This design was run with modified .lib files in place of the original ASAP7 PDK's. Gate delays, capacitances and power were changed (see the excerpt below), so these are not the results of the original ASAP7. The PDK's .lef, .gds and wire RC files are unchanged.

==> src/rtl/bcd_decoder_if.sv <==
// Handshake and data bundle between BCD entry logic and the BCD-to-binary converter.
// The master side issues requests; the slave side (the converter) reports status and result.
interface bcd_decoder_if;
    logic        start;
    logic        sign;
    logic [3:0]  digit1;
    logic [3:0]  digit2;
    logic [3:0]  digit3;
    logic [3:0]  digit4;
    logic [3:0]  digit5;
    logic [3:0]  digit6;
    logic        busy;
    logic        done;
    logic        error;
    logic [20:0] signedOutput;

    modport master (
        output start, sign, digit1, digit2, digit3, digit4, digit5, digit6,
        input  busy, done, error, signedOutput
    );

    modport slave (
        input  start, sign, digit1, digit2, digit3, digit4, digit5, digit6,
        output busy, done, error, signedOutput
    );
endinterface

==> src/rtl/bcd_decoder.sv <==
// Sequential BCD-to-binary converter. Six BCD digits plus a sign are captured on
// start, folded MSD-first into an unsigned accumulator (acc*10 + digit, one digit
// per clock) and finally turned into a 21-bit two's-complement result.
// Requests containing a non-BCD nibble finish one cycle after acceptance with
// error set and the previous result left untouched.
module bcd_decoder (
    input  logic              clk,
    input  logic              reset_n,
    bcd_decoder_if.slave      bus
);

    typedef enum logic [1:0] {
        S_IDLE    = 2'd0,
        S_CONVERT = 2'd1,
        S_FINISH  = 2'd2
    } state_t;

    state_t              r_state;
    logic                r_sign;
    logic [23:0]         r_digits;    // MSD in [23:20]; shifted left once per step
    logic [19:0]         r_acc;
    logic [2:0]          r_step;
    logic                r_err_pend;  // accepted request held a non-BCD nibble
    logic                r_busy;
    logic                r_done;
    logic                r_error;
    logic signed [20:0]  r_out;

    logic [23:0]         w_req_digits;
    logic [3:0]          w_cur_digit;

    // True when any nibble of the packed digit word exceeds 9.
    function automatic logic f_any_invalid(input logic [23:0] digits);
        logic bad;
        bad = 1'b0;
        for (int i = 0; i < 6; i++) begin
            if (digits[i*4 +: 4] > 4'd9) begin
                bad = 1'b1;
            end
        end
        return bad;
    endfunction

    // One accumulation step: acc*10 + digit, with the multiply as two shifts.
    // The largest intermediate (99999*10+9) fits in 20 bits, so no overflow.
    function automatic logic [19:0] f_mac10(input logic [19:0] acc, input logic [3:0] digit);
        return (acc << 3) + (acc << 1) + {16'd0, digit};
    endfunction

    // Magnitude plus sign to two's complement; a zero magnitude stays zero.
    function automatic logic signed [20:0] f_apply_sign(input logic neg, input logic [19:0] mag);
        logic signed [20:0] pos;
        pos = signed'({1'b0, mag});
        return neg ? (~pos + 21'sd1) : pos;
    endfunction

    assign w_req_digits = {bus.digit6, bus.digit5, bus.digit4,
                           bus.digit3, bus.digit2, bus.digit1};
    assign w_cur_digit  = r_digits[23:20];

    assign bus.busy         = r_busy;
    assign bus.done         = r_done;
    assign bus.error        = r_error;
    assign bus.signedOutput = r_out;

    // Control FSM with registered status outputs and the accumulation datapath.
    always_ff @(posedge clk or negedge reset_n) begin
        if (!reset_n) begin
            r_state    <= S_IDLE;
            r_sign     <= 1'b0;
            r_digits   <= 24'd0;
            r_acc      <= 20'd0;
            r_step     <= 3'd0;
            r_err_pend <= 1'b0;
            r_busy     <= 1'b0;
            r_done     <= 1'b0;
            r_error    <= 1'b0;
            r_out      <= 21'sd0;
        end else begin
            r_done <= 1'b0;
            case (r_state)
                S_IDLE: begin
                    if (bus.start) begin
                        r_sign   <= bus.sign;
                        r_digits <= w_req_digits;
                        r_error  <= 1'b0;
                        r_acc    <= 20'd0;
                        r_step   <= 3'd0;
                        if (f_any_invalid(w_req_digits)) begin
                            // Skip accumulation; FINISH reports the error next cycle.
                            r_err_pend <= 1'b1;
                            r_busy     <= 1'b0;
                            r_state    <= S_FINISH;
                        end else begin
                            r_err_pend <= 1'b0;
                            r_busy     <= 1'b1;
                            r_state    <= S_CONVERT;
                        end
                    end
                end

                S_CONVERT: begin
                    r_acc    <= f_mac10(r_acc, w_cur_digit);
                    r_digits <= r_digits << 4;
                    r_step   <= r_step + 3'd1;
                    if (r_step == 3'd5) begin
                        r_state <= S_FINISH;
                    end
                end

                S_FINISH: begin
                    r_done     <= 1'b1;
                    r_busy     <= 1'b0;
                    r_err_pend <= 1'b0;
                    if (r_err_pend) begin
                        r_error <= 1'b1;
                    end else begin
                        r_out <= f_apply_sign(r_sign, r_acc);
                    end
                    r_state <= S_IDLE;
                end

                default: begin
                    r_busy  <= 1'b0;
                    r_state <= S_IDLE;
                end
            endcase
        end
    end

endmodule
==> src/flat_wrapper.sv <==
// flat-port wrapper written by rule: the top's interface ports become plain ports
module bcd_decoder_flat 
  (clk, reset_n, bus_start, bus_sign, bus_digit1, bus_digit2, bus_digit3, bus_digit4, bus_digit5, bus_digit6, bus_busy, bus_done, bus_error, bus_signedOutput);
  bcd_decoder_if bus_i ();
  input  logic clk;
  input  logic reset_n;
  input wire logic [$bits(bus_i.start)-1:0] bus_start;
  input wire logic [$bits(bus_i.sign)-1:0] bus_sign;
  input wire logic [$bits(bus_i.digit1)-1:0] bus_digit1;
  input wire logic [$bits(bus_i.digit2)-1:0] bus_digit2;
  input wire logic [$bits(bus_i.digit3)-1:0] bus_digit3;
  input wire logic [$bits(bus_i.digit4)-1:0] bus_digit4;
  input wire logic [$bits(bus_i.digit5)-1:0] bus_digit5;
  input wire logic [$bits(bus_i.digit6)-1:0] bus_digit6;
  output wire logic [$bits(bus_i.busy)-1:0] bus_busy;
  output wire logic [$bits(bus_i.done)-1:0] bus_done;
  output wire logic [$bits(bus_i.error)-1:0] bus_error;
  output wire logic [$bits(bus_i.signedOutput)-1:0] bus_signedOutput;
  assign bus_i.start = bus_start;
  assign bus_i.sign = bus_sign;
  assign bus_i.digit1 = bus_digit1;
  assign bus_i.digit2 = bus_digit2;
  assign bus_i.digit3 = bus_digit3;
  assign bus_i.digit4 = bus_digit4;
  assign bus_i.digit5 = bus_digit5;
  assign bus_i.digit6 = bus_digit6;
  assign bus_busy = bus_i.busy;
  assign bus_done = bus_i.done;
  assign bus_error = bus_i.error;
  assign bus_signedOutput = bus_i.signedOutput;
  bcd_decoder u_core (.clk(clk), .reset_n(reset_n), .bus(bus_i));
endmodule
==> config.mk <==
export PLATFORM = asap7
export DESIGN_NAME = bcd_decoder_flat
export DESIGN_NICKNAME = d
export VERILOG_FILES = /design/src/rtl/bcd_decoder_if.sv /design/src/rtl/bcd_decoder.sv /design/src/flat_wrapper.sv
export SDC_FILE = /design/constraint.sdc
export NUM_CORES = 1
export LEC_CHECK = 0
export BC_NLDM_LIB_FILES = /design/modified/asap7sc7p5t_AO_RVT_FF_nldm_211120.lib /design/modified/asap7sc7p5t_INVBUF_RVT_FF_nldm_220122.lib /design/modified/asap7sc7p5t_OA_RVT_FF_nldm_211120.lib /design/modified/asap7sc7p5t_SIMPLE_RVT_FF_nldm_211120.lib /design/modified/asap7sc7p5t_SEQ_RVT_FF_nldm_220123.lib
export BUFFER_PORTS_ARGS = -buffer_cell BUFx4_ASAP7_75t_R
export CAP_MARGIN = 20
export CORE_MARGIN = 2.5
export CORE_UTILIZATION = 45
export CORNER = BC
export CTS_BUF_LIST = BUFx8_ASAP7_75t_R BUFx16f_ASAP7_75t_R
export CTS_CLUSTER_SIZE = 16
export DETAILED_ROUTE_END_ITERATION = 10
export MAX_ROUTING_LAYER = M5
export PLACE_DENSITY = 0.74
export SYNTH_ARGS = -nofsm -noshare
export SYNTH_HDL_FRONTEND = slang
export SYNTH_SLANG_ARGS = --single-unit
==> constraint.sdc <==
# times in ps, capacitances in fF
create_clock -name clk -period 1280 [get_ports clk]
set_input_delay 128 -clock clk [delete_from_list [all_inputs] [get_ports clk]]
set_output_delay 128 -clock clk [all_outputs]
set_load 2 [all_outputs]
==> asap7_excerpts/config.mk <==
# Some lines of asap7/config.mk
# A value set with ?= is a default, which the design's own settings replace.
export DONT_USE_CELLS          = *x1p*_ASAP7* *xp*_ASAP7*
export DONT_USE_CELLS          += SDF* ICG*
export IO_PLACER_H             ?= M4
export IO_PLACER_V             ?= M5
export MIN_ROUTING_LAYER       ?= M2
export MIN_CLK_ROUTING_LAYER   ?= M4
export MAX_ROUTING_LAYER       ?= M7
==> asap7_excerpts/tech.lef <==
# Some lines of asap7/lef/asap7_tech_1x_201209.lef
LAYER M2
  TYPE ROUTING ;
  DIRECTION HORIZONTAL ;
  WIDTH 0.018 ;
  PITCH 0.045 0.036 ;
END M2
LAYER M3
  TYPE ROUTING ;
  DIRECTION VERTICAL ;
  PITCH 0.036 ;
  WIDTH 0.018 ;
END M3
LAYER M4
  TYPE ROUTING ;
  DIRECTION HORIZONTAL ;
  PITCH 0.048 ;
  WIDTH 0.024 ;
END M4
LAYER M5
  TYPE ROUTING ;
  DIRECTION VERTICAL ;
  PITCH 0.048 ;
  WIDTH 0.024 ;
END M5
LAYER M6
  TYPE ROUTING ;
  DIRECTION HORIZONTAL ;
  PITCH 0.064 ;
  WIDTH 0.032 ;
END M6
LAYER M7
  TYPE ROUTING ;
  DIRECTION VERTICAL ;
  PITCH 0.064 ;
  WIDTH 0.032 ;
  TYPE ROUTING ;
  DIRECTION VERTICAL ;
END M7
# Some lines of asap7/lef/asap7sc7p5t_28_R_1x_220121a.lef
SITE asap7sc7p5t
  CLASS CORE ;
  SIZE 0.054 BY 0.270 ;
END asap7sc7p5t
==> asap7_excerpts/setRC.tcl <==
# Some lines of asap7/setRC.tcl
# kohm/um and fF/um, for estimates until the routed wires are extracted.
set_layer_rc -layer M2 -resistance 4.62311E-02 -capacitance 1.84542E-01
set_layer_rc -layer M3 -resistance 3.63251E-02 -capacitance 1.53955E-01
set_layer_rc -layer M4 -resistance 2.03083E-02 -capacitance 1.89434E-01
set_layer_rc -layer M5 -resistance 1.93005E-02 -capacitance 1.71593E-01
set_layer_rc -layer M6 -resistance 1.18619E-02 -capacitance 1.76146E-01
set_layer_rc -layer M7 -resistance 1.25311E-02 -capacitance 1.47030E-01
set_wire_rc -signal -resistance 3.23151E-02 -capacitance 1.73323E-01
set_wire_rc -clock -resistance 5.13971E-02 -capacitance 1.44549E-01
==> asap7_excerpts/modified/cells.lib <==
/* Modified .lib (not the original ASAP7 values) */
/* An excerpt, not the whole library; the values are the modified ones that the flow read. It holds,
   for a selection of cell families, the type with the most instances after synthesis of the first
   run. It also covers part of the worst setup path after synthesis of the first run. Some of that
   path's arcs have their delay table, with only the index points near the path's slews and loads.
   Where several tables fit an arc's edges, the slowest sets its delay; tables that set no delay on
   this path are left out. Further tables are examples, with their first few index points only. All
   files have the units and conditions of the first. Everything else is left out. */
/* /design/modified/asap7sc7p5t_AO_RVT_FF_nldm_211120.lib (modified) */
library (asap7sc7p5t_AO_RVT_FF_nldm_211120) {
  delay_model : table_lookup;
  capacitive_load_unit (1,ff);
  leakage_power_unit : "1pW";
  time_unit : "1ps";
  voltage_unit : "1V";
  input_threshold_pct_fall : 50;
  input_threshold_pct_rise : 50;
  nom_voltage : 0.77;
  output_threshold_pct_fall : 50;
  output_threshold_pct_rise : 50;
  slew_lower_threshold_pct_fall : 10;
  slew_lower_threshold_pct_rise : 10;
  slew_upper_threshold_pct_fall : 90;
  slew_upper_threshold_pct_rise : 90;
  lu_table_template (delay_template_7x7_x1) {
    variable_1 : input_net_transition;
    variable_2 : total_output_net_capacitance;
  }
  cell (AO21x1_ASAP7_75t_R) {
    area : 0.08748;
    leakage_power () {
      value : 41.0076;
    }
    pin (Y) {
      direction : output;
      function : "(A1 * A2) + (B)";
      max_capacitance : 46.08;
    }
    pin (A1) {
      direction : input;
      capacitance : 0.644808;
      rise_capacitance : 0.644808;
      fall_capacitance : 0.636061;
    }
    pin (A2) {
      direction : input;
      capacitance : 0.65954;
      rise_capacitance : 0.65954;
      fall_capacitance : 0.659361;
    }
    pin (B) {
      direction : input;
      capacitance : 0.659842;
      rise_capacitance : 0.651891;
      fall_capacitance : 0.659842;
    }
  }
  cell (AO221x2_ASAP7_75t_R) {
    area : 0.16038;
    pin (Y) {
      direction : output;
      function : "(A1 * A2) + (B1 * B2) + (C)";
      max_capacitance : 92.16;
      timing () {
        related_pin : "A1";
        timing_sense : positive_unate;
        timing_type : combinational;
        when : "(A2 * B1 * !B2 * !C)";
        cell_fall (delay_template_7x7_x1) {
          index_1 ("5, 10, 20");
          index_2 ("2.88, 5.76");
          values ( \
            "33.6655, 39.339", \
            "34.8224, 40.4904", \
            "36.8839, 42.5647" \
          );
        }
      }
    }
    pin (A1) {
      direction : input;
      capacitance : 0.544902;
      rise_capacitance : 0.537363;
      fall_capacitance : 0.544902;
    }
    pin (A2) {
      direction : input;
      capacitance : 0.509006;
      rise_capacitance : 0.506826;
      fall_capacitance : 0.509006;
    }
    pin (B1) {
      direction : input;
      capacitance : 0.593454;
      rise_capacitance : 0.593363;
      fall_capacitance : 0.593454;
    }
    pin (B2) {
      direction : input;
      capacitance : 0.558616;
      rise_capacitance : 0.558616;
      fall_capacitance : 0.553739;
    }
    pin (C) {
      direction : input;
      capacitance : 0.555358;
      rise_capacitance : 0.54777;
      fall_capacitance : 0.555358;
    }
  }
  cell (AO22x2_ASAP7_75t_R) {
    area : 0.1458;
    pin (Y) {
      direction : output;
      function : "(A1 * A2) + (B1 * B2)";
      max_capacitance : 92.16;
      timing () {
        related_pin : "B1";
        timing_sense : positive_unate;
        timing_type : combinational;
        when : "(!A1 * A2 * B2)";
        cell_fall (delay_template_7x7_x1) {
          index_1 ("5, 10");
          index_2 ("1.44, 2.88, 5.76");
          values ( \
            "22.6076, 25.6368, 30.6272", \
            "24.3064, 27.335, 32.3395" \
          );
        }
      }
    }
    pin (A1) {
      direction : input;
      capacitance : 0.595612;
      rise_capacitance : 0.595612;
      fall_capacitance : 0.595241;
    }
    pin (A2) {
      direction : input;
      capacitance : 0.647341;
      rise_capacitance : 0.639606;
      fall_capacitance : 0.647341;
    }
    pin (B1) {
      direction : input;
      capacitance : 0.633756;
      rise_capacitance : 0.633756;
      fall_capacitance : 0.62591;
    }
    pin (B2) {
      direction : input;
      capacitance : 0.674717;
      rise_capacitance : 0.674717;
      fall_capacitance : 0.674679;
    }
  }
}
/* /design/modified/asap7sc7p5t_INVBUF_RVT_FF_nldm_220122.lib (modified) */
library (asap7sc7p5t_INVBUF_RVT_FF_nldm_211120) {
  lu_table_template (delay_template_7x7_x1) {
    variable_1 : input_net_transition;
    variable_2 : total_output_net_capacitance;
  }
  cell (BUFx2_ASAP7_75t_R) {
    area : 0.0729;
    leakage_power () {
      value : 60.885;
    }
    pin (Y) {
      direction : output;
      function : "A";
      max_capacitance : 92.16;
      timing () {
        related_pin : "A";
        timing_sense : positive_unate;
        timing_type : combinational;
        cell_rise (delay_template_7x7_x1) {
          index_1 ("5, 10, 20");
          index_2 ("1.44, 2.88, 5.76");
          values ( \
            "16.8112, 19.841, 25.2134", \
            "18.8313, 21.8533, 27.229", \
            "22.4111, 25.4143, 30.7764" \
          );
        }
      }
    }
    pin (A) {
      direction : input;
      capacitance : 0.588583;
      rise_capacitance : 0.588583;
      fall_capacitance : 0.58824;
    }
  }
  cell (INVx1_ASAP7_75t_R) {
    area : 0.04374;
    leakage_power () {
      value : 15.6558;
    }
    pin (Y) {
      direction : output;
      function : "!A";
      max_capacitance : 46.08;
      timing () {
        related_pin : "A";
        timing_sense : negative_unate;
        timing_type : combinational;
        cell_fall (delay_template_7x7_x1) {
          index_1 ("40, 80, 160, 320");
          index_2 ("0.72, 1.44, 2.88");
          values ( \
            "7.76135, 10.8039, 15.5163", \
            "9.63306, 13.7157, 19.9374", \
            "11.6564, 17.1021, 25.4502", \
            "13.2519, 20.5464, 31.7469" \
          );
        }
      }
    }
    pin (A) {
      direction : input;
      capacitance : 0.854645;
      rise_capacitance : 0.854598;
      fall_capacitance : 0.854645;
    }
  }
}
/* /design/modified/asap7sc7p5t_OA_RVT_FF_nldm_211120.lib (modified) */
library (asap7sc7p5t_OA_RVT_FF_nldm_211120) {
  lu_table_template (delay_template_7x7_x1) {
    variable_1 : input_net_transition;
    variable_2 : total_output_net_capacitance;
  }
  power_lut_template (power_template_7x7_x1) {
    variable_1 : input_transition_time;
    variable_2 : total_output_net_capacitance;
  }
  cell (OA21x2_ASAP7_75t_R) {
    area : 0.10206;
    leakage_power () {
      value : 114.841;
    }
    pin (Y) {
      direction : output;
      function : "(A1 * B) + (A2 * B)";
      max_capacitance : 92.16;
      timing () {
        related_pin : "A2";
        timing_sense : positive_unate;
        timing_type : combinational;
        cell_fall (delay_template_7x7_x1) {
          index_1 ("20, 40");
          index_2 ("1.44, 2.88");
          values ( \
            "25.3325, 28.243", \
            "30.9142, 33.9459" \
          );
        }
      }
      internal_power () {
        related_pin : "B";
        when : "(!A1 * A2)";
        rise_power (power_template_7x7_x1) {
          index_1 ("5, 10, 20");
          index_2 ("1.44, 2.88, 5.76");
          values ( \
            "0.192357, 0.201259, 0.211179", \
            "0.18713, 0.195441, 0.205888", \
            "0.182917, 0.188864, 0.192528" \
          );
        }
      }
    }
    pin (A1) {
      direction : input;
      capacitance : 0.624541;
      rise_capacitance : 0.616221;
      fall_capacitance : 0.624541;
    }
    pin (A2) {
      direction : input;
      capacitance : 0.654975;
      rise_capacitance : 0.654975;
      fall_capacitance : 0.654905;
    }
    pin (B) {
      direction : input;
      capacitance : 0.642684;
      rise_capacitance : 0.642684;
      fall_capacitance : 0.635545;
    }
  }
}
/* /design/modified/asap7sc7p5t_SIMPLE_RVT_FF_nldm_211120.lib (modified) */
library (asap7sc7p5t_SIMPLE_RVT_FF_nldm_250407) {
  lu_table_template (delay_template_7x7) {
    variable_1 : input_net_transition;
    variable_2 : total_output_net_capacitance;
  }
  power_lut_template (power_template_7x7) {
    variable_1 : input_transition_time;
    variable_2 : total_output_net_capacitance;
  }
  cell (AND2x2_ASAP7_75t_R) {
    area : 0.08748;
    cell_leakage_power : 51.1781;
    leakage_power () {
      value : 51.1781;
    }
    pin (Y) {
      direction : output;
      function : "(A * B)";
      max_capacitance : 92.16;
      timing () {
        related_pin : "A";
        timing_sense : positive_unate;
        timing_type : combinational;
        cell_rise (delay_template_7x7) {
          index_1 ("5, 10");
          index_2 ("1.44, 2.88, 5.76");
          values ( \
            "12.1676, 14.2511, 17.8451", \
            "12.9798, 15.0613, 18.6505" \
          );
        }
      }
    }
    pin (A) {
      direction : input;
      capacitance : 0.786083;
      rise_capacitance : 0.786083;
      fall_capacitance : 0.770388;
    }
    pin (B) {
      direction : input;
      capacitance : 0.802045;
      rise_capacitance : 0.800833;
      fall_capacitance : 0.802045;
    }
  }
  cell (FAx1_ASAP7_75t_R) {
    area : 0.20412;
    pin (CON) {
      direction : output;
      function : "(!A * !B) + (!A * !CI) + (!B * !CI)";
      max_capacitance : 46.08;
      timing () {
        related_pin : "B";
        timing_sense : negative_unate;
        timing_type : combinational;
        when : "(!A * CI)";
        cell_rise (delay_template_7x7) {
          index_1 ("20, 40, 80");
          index_2 ("2.88, 5.76");
          values ( \
            "43.353, 64.3258", \
            "52.1576, 73.2044", \
            "67.3737, 91.1905" \
          );
        }
      }
    }
    pin (SN) {
      direction : output;
      function : "(A * B * !CI) + (A * !B * CI) + (!A * B * CI) + (!A * !B * !CI)";
      max_capacitance : 46.08;
    }
    pin (A) {
      direction : input;
      capacitance : 2.34977;
      rise_capacitance : 2.34977;
      fall_capacitance : 2.34761;
    }
    pin (B) {
      direction : input;
      capacitance : 2.57828;
      rise_capacitance : 2.57452;
      fall_capacitance : 2.57828;
    }
    pin (CI) {
      direction : input;
      capacitance : 1.89898;
      rise_capacitance : 1.8964;
      fall_capacitance : 1.89898;
    }
  }
  cell (MAJx2_ASAP7_75t_R) {
    area : 0.13122;
    cell_leakage_power : 101.935;
    leakage_power () {
      value : 101.935;
    }
    pin (Y) {
      direction : output;
      function : "(A * B) + (A * C) + (B * C)";
      max_capacitance : 92.16;
    }
    pin (A) {
      direction : input;
      capacitance : 0.759102;
      rise_capacitance : 0.759102;
      fall_capacitance : 0.75875;
    }
    pin (B) {
      direction : input;
      capacitance : 1.4383;
      rise_capacitance : 1.4256;
      fall_capacitance : 1.4383;
    }
    pin (C) {
      direction : input;
      capacitance : 1.23862;
      rise_capacitance : 1.23569;
      fall_capacitance : 1.23862;
    }
  }
  cell (NAND2x1_ASAP7_75t_R) {
    area : 0.08748;
    cell_leakage_power : 62.7996;
    leakage_power () {
      value : 62.7996;
    }
    pin (Y) {
      direction : output;
      function : "(!A) + (!B)";
      max_capacitance : 46.08;
      timing () {
        related_pin : "A";
        timing_sense : negative_unate;
        timing_type : combinational;
        cell_rise (delay_template_7x7) {
          index_1 ("5, 10");
          index_2 ("0.72, 1.44, 2.88");
          values ( \
            "7.52229, 9.46448, 13.2398", \
            "9.11216, 11.066, 14.867" \
          );
        }
      }
    }
    pin (A) {
      direction : input;
      capacitance : 1.10056;
      rise_capacitance : 1.10056;
      fall_capacitance : 1.06622;
    }
    pin (B) {
      direction : input;
      capacitance : 1.10216;
      rise_capacitance : 1.10052;
      fall_capacitance : 1.10216;
    }
  }
  cell (NOR2x1_ASAP7_75t_R) {
    area : 0.08748;
    cell_leakage_power : 31.1936;
    leakage_power () {
      value : 31.1936;
    }
    pin (Y) {
      direction : output;
      function : "(!A * !B)";
      max_capacitance : 46.08;
      timing () {
        related_pin : "A";
        timing_sense : negative_unate;
        timing_type : combinational;
        cell_rise (delay_template_7x7) {
          index_1 ("5, 10");
          index_2 ("0.72, 1.44, 2.88");
          values ( \
            "8.64918, 11.0573, 15.7671", \
            "10.2028, 12.6877, 17.4211" \
          );
        }
      }
    }
    pin (A) {
      direction : input;
      capacitance : 1.25286;
      rise_capacitance : 1.21066;
      fall_capacitance : 1.25286;
    }
    pin (B) {
      direction : input;
      capacitance : 1.26982;
      rise_capacitance : 1.26982;
      fall_capacitance : 1.26756;
    }
  }
  cell (OR2x2_ASAP7_75t_R) {
    area : 0.08748;
    cell_leakage_power : 98.2551;
    leakage_power () {
      value : 98.2551;
    }
    pin (Y) {
      direction : output;
      function : "(A) + (B)";
      max_capacitance : 92.16;
      timing () {
        related_pin : "A";
        timing_sense : positive_unate;
        timing_type : combinational;
        cell_rise (delay_template_7x7) {
          index_1 ("5, 10, 20");
          index_2 ("1.44, 2.88");
          values ( \
            "18.5688, 21.6307", \
            "20.5977, 23.6517", \
            "24.4217, 27.4755" \
          );
        }
      }
    }
    pin (A) {
      direction : input;
      capacitance : 0.533931;
      rise_capacitance : 0.522205;
      fall_capacitance : 0.533931;
    }
    pin (B) {
      direction : input;
      capacitance : 0.531999;
      rise_capacitance : 0.531999;
      fall_capacitance : 0.531468;
    }
  }
  cell (TIEHIx1_ASAP7_75t_R) {
    area : 0.04374;
    cell_leakage_power : 0.795658;
    leakage_power () {
      value : 0.795658;
    }
    pin (H) {
      direction : output;
      function : "1";
    }
  }
  cell (XNOR2x1_ASAP7_75t_R) {
    area : 0.17496;
    pin (Y) {
      direction : output;
      function : "(A * B) + (!A * !B)";
      max_capacitance : 46.08;
      timing () {
        related_pin : "A";
        timing_sense : positive_unate;
        timing_type : combinational;
        when : "B";
        cell_fall (delay_template_7x7) {
          index_1 ("10, 20");
          index_2 ("0.72, 1.44, 2.88");
          values ( \
            "17.7231, 19.6366, 23.2137", \
            "20.82, 22.8303, 26.5082" \
          );
        }
      }
    }
    pin (A) {
      direction : input;
      capacitance : 1.54672;
      rise_capacitance : 1.50565;
      fall_capacitance : 1.54672;
    }
    pin (B) {
      direction : input;
      capacitance : 1.5633;
      rise_capacitance : 1.55015;
      fall_capacitance : 1.5633;
    }
  }
  cell (XNOR2x2_ASAP7_75t_R) {
    area : 0.16038;
    cell_leakage_power : 78.7262;
    leakage_power () {
      value : 78.7262;
    }
    pin (Y) {
      direction : output;
      function : "(A * B) + (!A * !B)";
      max_capacitance : 92.16;
      internal_power () {
        related_pin : "B";
        rise_power (power_template_7x7) {
          index_1 ("5, 10");
          index_2 ("1.44, 2.88, 5.76");
          values ( \
            "0.948132, 0.963095, 0.975794", \
            "0.939075, 0.953142, 0.966618" \
          );
        }
      }
    }
    pin (A) {
      direction : input;
      capacitance : 0.995661;
      rise_capacitance : 0.989764;
      fall_capacitance : 0.995661;
    }
    pin (B) {
      direction : input;
      capacitance : 0.933193;
      rise_capacitance : 0.933193;
      fall_capacitance : 0.84476;
    }
  }
}
/* /design/modified/asap7sc7p5t_SEQ_RVT_FF_nldm_220123.lib (modified) */
library (asap7sc7p5t_SEQ_RVT_FF_nldm_220123) {
  lu_table_template (delay_template_7x7) {
    variable_1 : input_net_transition;
    variable_2 : total_output_net_capacitance;
  }
  power_lut_template (passive_power_template_7x1) {
    variable_1 : input_transition_time;
  }
  cell (DFFASRHQNx1_ASAP7_75t_R) {
    area : 0.37908;
    leakage_power () {
      value : 102.962;
    }
    pin (QN) {
      direction : output;
      function : "IQN";
      max_capacitance : 46.08;
      timing () {
        related_pin : "CLK";
        timing_sense : non_unate;
        timing_type : rising_edge;
        cell_fall (delay_template_7x7) {
          index_1 ("5, 10");
          index_2 ("2.88, 5.76");
          values ( \
            "52.835, 63.7206", \
            "54.5728, 65.4551" \
          );
        }
      }
    }
    pin (CLK) {
      direction : input;
      capacitance : 0.568562;
      rise_capacitance : 0.568562;
      fall_capacitance : 0.568343;
      internal_power () {
        when : "(!D * !RESETN * !SETN * !QN)";
        rise_power (passive_power_template_7x1) {
          index_1 ("5, 10, 20");
          values ( \
            "0.371295, 0.365923, 0.360719" \
          );
        }
      }
    }
    pin (D) {
      direction : input;
      capacitance : 0.704475;
      rise_capacitance : 0.704475;
      fall_capacitance : 0.701177;
    }
    pin (RESETN) {
      direction : input;
      capacitance : 0.907287;
      rise_capacitance : 0.907287;
      fall_capacitance : 0.904342;
    }
    pin (SETN) {
      direction : input;
      capacitance : 1.31584;
      rise_capacitance : 1.31318;
      fall_capacitance : 1.31584;
    }
    ff (IQN,IQNN) {
      clear : "!SETN";
      clocked_on : "CLK";
      next_state : "!D";
      preset : "!RESETN";
    }
  }
}
(results with the modified .lib)
# Use of the excerpt's cells after synthesis of the first run
# synth_cell_usage
lib_cell,count,area_um2
DFFASRHQNx1,75,28.431
INVx1,60,2.624
AO21x1,41,3.587
NAND2x1,40,3.499
OA21x2,39,3.980
XNOR2x2,37,5.934
BUFx2,31,2.260
AND2x2,28,2.449
NOR2x1,26,2.274
OR2x2,21,1.837
MAJx2,9,1.181
XNOR2x1,4,0.700
FAx1,3,0.612
AO221x2,1,0.160
AO22x2,1,0.146
TIEHIx1,1,0.044
types not in the excerpt (27),218,25.982
all cells,635,85.701

# Slew, load and delay along the worst setup path after synthesis of the first run
# Ideal clock, no wire load.
# synth_launch
path_kind,flip-flop to flip-flop
launch_clk_at_ps,0.0
# synth_path_arcs
lib_cell,pins,edges,input_transition_ps,fanout,load_cap_fF,cell_delay_ps
DFFASRHQNx1,CLK to QN,rise to fall,0.0,2,3.93,55.1
FAx1,B to CON,fall to rise,36.0,6,5.02,66.0
FAx1,CON to SN,rise to fall,104.0,2,3.21,49.9
FAx1,B to CON,fall to rise,74.3,2,3.20,67.8
INVx1,A to Y,rise to fall,88.9,3,2.55,19.1
OA21x2,A2 to Y,fall to fall,25.0,1,0.66,25.1
AO21x1,B to Y,fall to fall,9.5,1,0.63,18.8
AO22x2,B1 to Y,fall to fall,8.2,3,2.10,25.1
AO221x2,A1 to Y,fall to fall,12.2,4,3.10,35.7
AO21x2,A1 to Y,fall to fall,17.6,3,3.99,30.4
XNOR2x1,A to Y,fall to fall,17.2,1,0.53,19.4
AO32x1,A3 to Y,fall to fall,10.2,1,0.70,27.5
# synth_path_end
arrival_ps,440.1
t_required_ps,1272.9
slack_ps,832.8

(results with the modified .lib)
==> summary.md, run 1 <==
| Metric | Value |
|---|---|
| Status | finished, final reports clean |
| Vias | 6025 |
| Total design power | ~0.33 mW |
| Number of top-level pins | 52 |
| Hold Path Class | reg -> reg |
| Hold WS | about 45 ps |
| Routed length per instance | between 2 and 2.5 µm |
| M4 Wirelength | between 150 and 200 µm |
| Fin area | 95.88 µm² |
| Total gr overflow | 0 |
| Chip Width | around 19 µm |
| Fill count | 914 |
| DP Area | 93.28 µm² |
| Clk root buf | BUFx8 |
| DRC violations left | 0 |
| Seq/Total Area, Yosys | 0.3317 |
| CTS H-tree depth | 3 |
| Setup crit end kind | flop |
| Peak Freq | 1.855 GHz |
| Critical path launch point type | flop |
| Final setup margin | approximately 740 ps |
| Overall global routing resource usage | 0.07634 |
| Worst-margin pin slew | 266.4 ps |
| Total Routed Length | 1696 µm |
| Latest clock arrival within the worst-skew pair | 56 ps |
| Flops & latches, synth | 75 |
| Mapped Cells | ~640 |
| Max-slew violations | 0 |
| First-pass GRT wire length | 2726 µm |
| Combinational share of power | 0.373 |
| Std-Cell Rows | 50 |
| Placed Cells | 815 |
| FF+latch area | 28.43 µm² |
| Synth cell count leaders | DFFASRHQNx1 (75), INVx1 (60), AO21x1 (41) |
| Final Net Count | approximately 760 |
| Worst reg-to-reg path cell count | 10 |
| Most used flip-flop cell after synthesis | DFFASRHQNx1 |
| Avg Cell Area, Syn | 0.1350 µm² |
| Register share of total power | 0.397 |
| Largest net degree at the start of global routing | 76 |
| Pleak | ~35 nW |
| Worst Skew | between 3 and 4 ps |
| Largest cells by area after synthesis | DFFASRHQNx1 (33%), XNOR2x2 (6.9%), OA21x2 (4.6%), AO21x1 (4.2%), XOR2x2 (4.1%) |
| Hold_buf cts | 0 |
| Worst endpoint data arrival time | 589 ps |
| Post_cts resized | 0 |
| Post-synth cell types | 43 |
| CP startpoint | u_core.r_acc[2]$_DFFE_PN0P_ |
| Remaining antenna violation count after routing | 0 |
| Area of the multi-input gates | 50.65 µm² |
| CTS Buffer Depth | 2 |
| Die area | 353.4 µm² |
| Async set-reset flop share out of synthesis | 1.000 |
| CTS buffer count | 9 |
| Core box area | between 150 and 200 µm² |
| Top cell type by total area after synthesis | DFFASRHQNx1 |
| Power density of the placed cells | approximately 3400 mW/mm² |
| Top-count cell post-synth | DFFASRHQNx1 |
| Final core occ | 0.5178 |
| Clk pwr share | 0.230 |
| Area Overhead vs Synth | 11.88% |
| Post-synthesis compound-gate area fraction | 0.2514 |
| Final Setup Violations | 0 |
| Routability cong. | about 0.63 |
| Antenna diodes | 0 |
| WP data required | approximately 1300 ps |
| Post-Synthesis Cell Area | 85.70 µm² |
| Final worst-path cycle share | 0.4212 |
| Die Ht | 18.80 µm |
| TritonRoute pass-1 iters | 4 |
| Xor/xnor cell area share of the yosys netlist | 0.1206 |
| Post-synthesis adder-cell area fraction | 0.02093 |
| Post-DP HPWL | 1258 µm |
| Avg Vias per Cell | 7.250 |
| Max-cap violations | 0 |
| CTS sink count | 75 |
| Fraction of layout cells with a size suffix above 1 | 0.3516 |
| Combinational family with the most area after synthesis | compound AO/OA/AOI/OAI gates |
| Register-to-register setup slack | 741 ps |
| Vias in the first global route | between 5000 and 6000 |
| Simple-Gate Fraction of Synth Area | 0.1980 |
| Final setup TNS | 0 ps |
| CTS tree | built |
| Initial Util | 0.4628 |
| R2r startpoint | u_core.r_acc[2]$_DFFE_PN0P_ |
| Maximum fanout along the worst path | 10 |
| Max-slew headroom at the worst pin | 0.1676 |
| Yosys warnings | 1 |
| Worst vdd ir | 967.8 µV |
| Net switching fraction of the power | 0.3661 |
| Clock-pin slew on the worst setup and hold paths | 18 ps |
| Detailed Route Iter0 Violations | roughly 160 |
| Unrepaired setup endpoints after global routing | false |
| Uppermost layer routed | M5 |
| Worst R2R End | u_core.r_acc[12]$_DFFE_PN0P_ |
| Worst Setup EP | u_core.r_acc[12]$_DFFE_PN0P_ |
| WS Path Type | reg -> reg |
| Fin cells | 831 |
| Pre-CTS WS | 748.7 ps |
| Top cell type's share of synthesized area | 0.3317 |
| Final min period | 539.1 ps |
| Routed wire length on M3 | 816 µm |
| Port buffer count | 51 |
| P_sw | 0.1209 mW |
| Pint | 0.2093 mW |
| Final Hold Fails | 0 |
| Post-CTS Setup Inserts | 0 |
| M2 Routed Length | 644 µm |
-- power groups by stage --
stage                     sequential, mW  combinational (mW)  clock [mW]
after floorplan                    0.125               0.102           0
after global placement             0.133               0.123           0
after detailed placement           0.134               0.124           0
after CTS                          0.131               0.124      0.0772
after global routing               0.133               0.130      0.0804
final                              0.131               0.123      0.0760
-- state kept, by name, summed over array words and instances, names as in the netlist, 2 cells and up --
name / flops
u_core.r_digits: 24
u_core.bus.signedOutput: 21
u_core.r_step: 3
u_core.r_acc: 20
u_core.r_state: 2
-- critical path, stage by stage, from the launching register on --
cell	delay, ps
DFFASRHQNx1	88
FAx1	149
FAx1	81
INVx1	22
OA21x2	27
AO21x1	19
AO22x2	26
AO221x2	37
AO21x2	32
XNOR2x1	21
AO32x1	28
-- layout make-up --
cell class / count / share of cell area
well taps: 100 / 0.03041
clock buffers: 10 / 0.01977
inverters: 60 / 0.02737
tie cells: 75 / 0.03422
clock inverters: 6 / 0.007299
repair buffers: 53 / 0.05611
multi-input cells: 452 / 0.5283
flip-flops and latches: 75 / 0.2965
-- placed cells by master, fill, tap and decap left out, types with 2 or more instances in the layout --
cell type and instances:
AND2x2 28, AND3x1 28, AND4x1 10, AND5x1 5
AO211x2 2, AO21x1 41, AO221x1 5, AO32x1 21
AOI211x1 4, AOI21x1 25, AOI22x1 2, BUFx3 2
BUFx4 51, BUFx8 9, DFFASRHQNx1 75, FAx1 3
INVx1 61, INVx4 2, MAJx2 9, NAND2x1 40
NOR2x1 26, NOR3x1 3, OA211x2 24, OA21x2 39
OA22x2 2, OAI21x1 11, OAI22x1 9, OR2x2 21
OR3x1 19, OR4x1 3, TIEHIx1 75, XNOR2x1 4
XNOR2x2 37, XOR2x2 22
-- cells by family after synthesis --
family          Yosys count
xor+xnor                 64
flops                    75
buf+inv                 107
fa+ha+maj                12
simple gates            186
other cells               1
compound gates          190
-- routing by layer --
metal / vias to the layer above / track usage
M3: 345 / 0.1144
M6: 0 / -
M5: 0 / 0.01617
M4: 30 / 0.02133
M7: - / -
M1: 2287 / -
M2: 3363 / 0.1340
-- worst min path at each step --
stage	from	endpoint	slack, ps	depth (start not counted)
final	u_core.bus.signedOutput[20]$_DFFE_PN0P_	u_core.bus.signedOutput[20]$_DFFE_PN0P_	45	1
after global routing	u_core.bus.error$_DFFE_PN0P_	u_core.bus.error$_DFFE_PN0P_	47	1
after CTS	u_core.bus.signedOutput[20]$_DFFE_PN0P_	u_core.bus.signedOutput[20]$_DFFE_PN0P_	46	1
after detailed placement	u_core.bus.error$_DFFE_PN0P_	u_core.bus.error$_DFFE_PN0P_	45	1
after global placement	u_core.bus.signedOutput[20]$_DFFE_PN0P_	u_core.bus.signedOutput[20]$_DFFE_PN0P_	45	1
after floorplan	u_core.bus.signedOutput[20]$_DFFE_PN0P_	u_core.bus.signedOutput[20]$_DFFE_PN0P_	44	1
(Power assumes the default switching activity.)
==> run 2: changes to the inputs <==
==> constraint.sdc (replaced) <==
# times in ps, capacitances in fF
create_clock -name clk -period 560 [get_ports clk]
set_input_delay 56 -clock clk [delete_from_list [all_inputs] [get_ports clk]]
set_output_delay 56 -clock clk [all_outputs]
set_load 2 [all_outputs]
(results with the modified .lib)
==> run 2 against run 1 <==
Non-clock buffer count grew 2; cell count is 0.12% higher; critical path type unchanged; critical endpoint unchanged; core utilization grew 0.13 points; die area unchanged; via count up 0.86%; setup slack lost 660 ps.
==> summary.md, run 2 (same netlist as run 1, synthesis figures left out) <==
| Metric | Value |
|---|---|
| Std-Cell Rows | 50 |
| Worst endpoint data arrival time | ~530 ps |
| Largest net degree at the start of global routing | 76 |
| Final setup TNS | 0 ps |
| Clock-pin slew on the worst setup and hold paths | 18 ps |
| Routability cong. | 0.6179 |
| CTS sink count | between 70 and 80 |
| DP Area | between 90 and 100 µm² |
| Pleak | 35.71 nW |
| Largest Register | u_core.r_digits |
| Critical path launch point type | flop |
| Routed length per instance | 2.076 µm |
| Total Routed Length | roughly 1700 µm |
| Die area | ~350 µm² |
| Port buffer count | 51 |
| Total gr overflow | 0 |
| Max-cap violations | 0 |
| Final Setup Violations | 0 |
| DRC violations left | 0 |
| Peak Freq | 2.078 GHz |
| Remaining antenna violation count after routing | 0 |
| Avg Vias per Cell | 7.304 |
| Max-slew violations | 0 |
| Power density of the placed cells | around 8000 mW/mm² |
| Max-slew headroom at the worst pin | 0.1464 |
| Post-DP HPWL | 1268 µm |
| Maximum fanout along the worst path | 6 |
| TritonRoute pass-1 iters | 4 |
| Overall global routing resource usage | 0.07815 |
| Total design power | just under 0.8 mW |
| Most frequent cells in the layout | DFFASRHQNx1 (75), TIEHIx1 (75), INVx1 (60), BUFx4 (51), AO21x1 (41) |
| Unrepaired setup endpoints after global routing | false |
| Final Net Count | 759 |
| Post_cts resized | 0 |
| Detailed Route Iter0 Violations | 138 |
| Chip Width | 18.80 µm |
| Hold_buf cts | 0 |
| Worst reg-to-reg path cell count | 10 |
| Latest clock arrival within the worst-skew pair | 56 ps |
| Fin area | 96.11 µm² |
| Fin cells | 832 |
| Final Hold Fails | 0 |
| Vias | 6077 |
| Final min period | a little under 500 ps |
| Setup crit end kind | flop |
| WP data required | 610 ps |
| Final worst-path cycle share | 0.8593 |
| CTS buffer count | 9 |
| CTS tree | built |
| Pre-CTS WS | 82.63 ps |
| Final setup margin | 78.77 ps |
| Worst Skew | ~3.7 ps |
| Worst vdd ir | 2179 µV |
| Number of top-level pins | between 50 and 60 |
| CTS H-tree depth | 3 |
| Fraction of layout cells with a size suffix above 1 | 0.3538 |
| Post-CTS Setup Inserts | 0 |
| Core box area | 185.2 µm² |
| Hold Path Class | in -> async |
| CTS Buffer Depth | 2 |
| Status | finished, final reports clean |
| Initial Util | 0.4628 |
| Die Ht | approximately 19 µm |
| Worst-margin pin slew | 273.2 ps |
| First-pass GRT wire length | 2789 µm |
| Clk root buf | BUFx8 |
| WS Path Type | reg -> reg |
| Placed Cells | 817 |
| Area Overhead vs Synth | 12.15% |
| Antenna diodes | 0 |
| Largest register FFs | 24 |
| Vias in the first global route | roughly 5600 |
## run 2: cell count changes in the layout (fill, tap and decap cells not counted)
cell,delta
BUFx8,+1
INVx4,-1
INVx6,+1
CKINVDCx5p33,-1
BUFx3,+2
BUFx16f,+1
INVx1,-1
INVx5,-1
## run 2: stage by stage
stage	utilization	hold slack (ps)
3_5_place_dp	0.5047	45.05
2_1_floorplan	-	36.90
6_report	0.5191	21.08
3_3_place_gp	0.5047	44.86
5_1_grt	0.5191	22.23
4_1_cts	0.5191	23.37
## run 2: critical path, stage by stage, from the launching register on
cell and delay [ps]:
DFFASRHQNx1 59, FAx1 124, FAx1 79, INVx1 22, OA21x2 27, AO21x1 19, AO22x2 26, AO221x2 37
AO21x2 32, XNOR2x1 21, AO32x1 28
## run 2: where the power goes
part,switching [mW],internal [mW]
logic,0.139,0.147
clock network,0.0869,0.0994
registers,0.0462,0.252
## run 2: final timing paths
check / to / slack (ps) / from
setup / recovery: u_core.r_acc[12]$_DFFE_PN0P_ / 79 / u_core.r_acc[2]$_DFFE_PN0P_
hold / removal: u_core.bus.signedOutput[14]$_DFFE_PN0P_ / 21 / reset_n
setup reg to reg: u_core.r_acc[12]$_DFFE_PN0P_ / 79 / u_core.r_acc[2]$_DFFE_PN0P_
hold reg to reg: u_core.bus.signedOutput[20]$_DFFE_PN0P_ / 45 / u_core.bus.signedOutput[20]$_DFFE_PN0P_
max in group asynchronous: u_core.r_step[2]$_DFFE_PN0P_ / 454 / reset_n
min in group clk: u_core.r_sign$_DFFE_PN0P_ / 26 / bus_sign
## run 2: metal layers
metal,up-vias,wire [µm],global-route usage
M6,0,0,-
M1,2289,-,-
M3,377,842,0.1178
M7,-,0,-
M5,0,50,0.01571
M4,35,199,0.02300
M2,3376,634,0.1361
## run 2: final cells by class
type | instances | area [µm²]
fillers | 922 | 89.05
multi-input cells | 452 | 50.65
flip-flops and latches | 75 | 28.43
repair buffers | 55 | 5.555
tie cells | 75 | 3.281
well taps | 100 | 2.916
inverters | 60 | 2.624
clock buffers | 12 | 2.391
clock inverters | 3 | 0.2624
==> run 3: changes to the inputs <==
==> constraint.sdc (replaced) <==
# times in ps, capacitances in fF
create_clock -name clk -period 452 [get_ports clk]
set_input_delay 45.2 -clock clk [delete_from_list [all_inputs] [get_ports clk]]
set_output_delay 45.2 -clock clk [all_outputs]
set_load 2 [all_outputs]
(results with the modified .lib)
==> run 3 against run 2 <==
Setup slack lost 66 ps; sequential cell count is the same; combinational power is 27% higher; clock skew rose by 1.0 ps; hold slack got worse by 15 ps; total power is 22% higher; count of clock-buffer cells in the layout fell by 2; sequential share of layout area down 0.12 points; via count hardly changed; maximum frequency increased by 9.5%; largest cell class unchanged.
==> summary.md, run 3 (same netlist as run 1, synthesis figures left out) <==
| Metric | Value |
|---|---|
| Remaining antenna violation count after routing | 0 |
| Worst R2R End | u_core.r_acc[14]$_DFFE_PN0P_ |
| Port buffer count | 51 |
| Fin cells | 840 |
| Worst path slowest cell | FAx1 |
| CTS sink count | 75 |
| Hold WS | 5.957 ps |
| Routability cong. | 0.6101 |
| Initial Util | 0.4628 |
| Max-cap violations | 0 |
| Buffers & Inverters on Critical Path | 1 |
| Routed length per instance | ~2.1 µm |
| WS Path Type | reg -> reg |
| Avg Vias per Cell | 7.238 |
| Final Net Count | 767 |
| CP most frequent cell | FAx1 |
| DRC violations left | 0 |
| CTS buffer count | 9 |
| Chip Width | 18.80 µm |
| Worst vdd ir | ~2400 µV |
| Worst Setup EP | u_core.r_acc[14]$_DFFE_PN0P_ |
| Core box area | 185.2 µm² |
| Vias | 6080 |
| Final Setup Violations | 0 |
| Largest Register | u_core.r_digits |
| Hold_buf cts | 0 |
| Latest clock arrival within the worst-skew pair | 58 ps |
| CTS Buffer Depth | 2 |
| First-pass GRT wire length | 2815 µm |
| TritonRoute pass-1 iters | 4 |
| Fraction of layout cells with a size suffix above 1 | 0.3595 |
| Most frequent cells in the layout | DFFASRHQNx1 (75), TIEHIx1 (75), INVx1 (61), BUFx4 (51), AO21x1 (41) |
| Register-to-register setup slack | 13 ps |
| Maximum fanout along the worst path | 5 |
| CP Depth | 10 |
| Pleak | ~36 nW |
| Max-slew headroom at the worst pin | 0.1699 |
| Antenna diodes | 0 |
| Final worst-path cycle share | 0.9722 |
| Clock-pin slew on the worst setup and hold paths | approximately 20 ps |
| Final setup TNS | 0 ps |
| Peak Freq | 2.276 GHz |
| Vias in the first global route | 5639 |
| Overall global routing resource usage | 0.07925 |
| Largest register FFs | 24 |
| R2r startpoint | u_core.r_acc[2]$_DFFE_PN0P_ |
| Largest net degree at the start of global routing | 76 |
| Worst reg-to-reg path cell count | 10 |
| Number of top-level pins | 52 |
| CTS tree | built |
| Worst endpoint data arrival time | 489 ps |
| Final min period | 439.4 ps |
| Unrepaired setup endpoints after global routing | true |
| Final Hold Fails | 0 |
| Worst Skew | 4.721 ps |
| Hold Path Class | in -> async |
| Total gr overflow | 0 |
| CP peak stage delay | 109 ps |
| Area Overhead vs Synth | 12.61% |
| Post-DP HPWL | 1292 µm |
| CP startpoint | u_core.r_acc[2]$_DFFE_PN0P_ |
| WP data required | 502 ps |
| Total Routed Length | 1750 µm |
| Family with the most delay on the worst path | compound AO/OA/AOI/OAI gates |
| Max-slew violations | 0 |
| Placed Cells | 823 |
| CTS H-tree depth | 3 |
| Critical path launch point type | flop |
| Die Ht | 18.80 µm |
| Std-Cell Rows | 50 |
| Die area | between 300 and 400 µm² |
| Detailed Route Iter0 Violations | between 150 and 200 |
| Power density of the placed cells | 9691 mW/mm² |
| Setup crit end kind | flop |
| Status | finished, final reports clean |
| Critical-path cell list | FAx1 > FAx1 > INVx1 > OA21x2 > AO21x1 > AO22x2 > AO221x2 > AO221x1 > XNOR2x1 > AO32x1 |
| Clk root buf | BUFx8 |
| Worst-margin pin slew | 265.6 ps |
[run 3: layout make-up]
type,instances,area (µm²)
Multi-Input combinational cell,452,50.65
Clock inverter,5,0.3937
Fill cell,930,88.66
Tap cell,100,2.916
Inverter,60,2.624
Clock buffer,10,1.895
Timing Repair Buffer,63,6.313
Tie cell,75,3.281
Sequential cell,75,28.43
[run 3: timing repair]
item,4_1_cts,5_1_grt
setup buffers,1,1
endpoints found under the setup margin,4,5
resized for setup,0,0
pin swaps,1,5
[run 3: power by group]
group	internal, mW	switching, mW	leakage (nW)
sequential	0.311	0.0501	4.50
combinational	0.183	0.180	30.4
clock	0.0994	0.111	1.32
[run 3: routing by layer]
layer / up-vias / global-route usage / share of wire / wire length (µm)
M5: 0 / 0.01594 / 0.027 / 48
M2: 3388 / 0.1352 / 0.37 / 647
M1: 2305 / - / - / -
M7: - / - / 0 / 0
M6: 0 / - / 0 / 0
M3: 354 / 0.1198 / 0.49 / 856
M4: 33 / 0.02579 / 0.11 / 198
[run 3: worst min-delay path by stage]
stage	slack [ps]	endpoint	startpoint
2_1_floorplan	26	u_core.bus.busy$_DFFE_PN0P_	reset_n
3_3_place_gp	45	u_core.bus.signedOutput[20]$_DFFE_PN0P_	u_core.bus.signedOutput[20]$_DFFE_PN0P_
3_5_place_dp	45	u_core.bus.error$_DFFE_PN0P_	u_core.bus.error$_DFFE_PN0P_
4_1_cts	12	u_core.r_sign$_DFFE_PN0P_	bus_sign
5_1_grt	12	u_core.r_digits[0]$_DFFE_PN0P_	bus_digit1[0]
6_report	6	u_core.r_acc[19]$_DFFE_PN0P_	reset_n
[run 3: stage by stage]
| step | util | cell area [µm²] | setup WS [ps] | total power [mW] |
|---|---|---|---|---|
| finish | 0.5212 | 96.51 | 12.55 | 0.9352 |
| global route | 0.5212 | 96.51 | -0.6114 | 0.9680 |
| CTS | 0.5207 | 96.42 | 1.525 | 0.9419 |
| detailed placement | 0.5079 | 94.04 | -4.193 | 0.7345 |
| global placement | 0.5079 | 94.04 | 8.377 | 0.7292 |
| floorplan | - | 88.94 | 4.837 | 0.6418 |
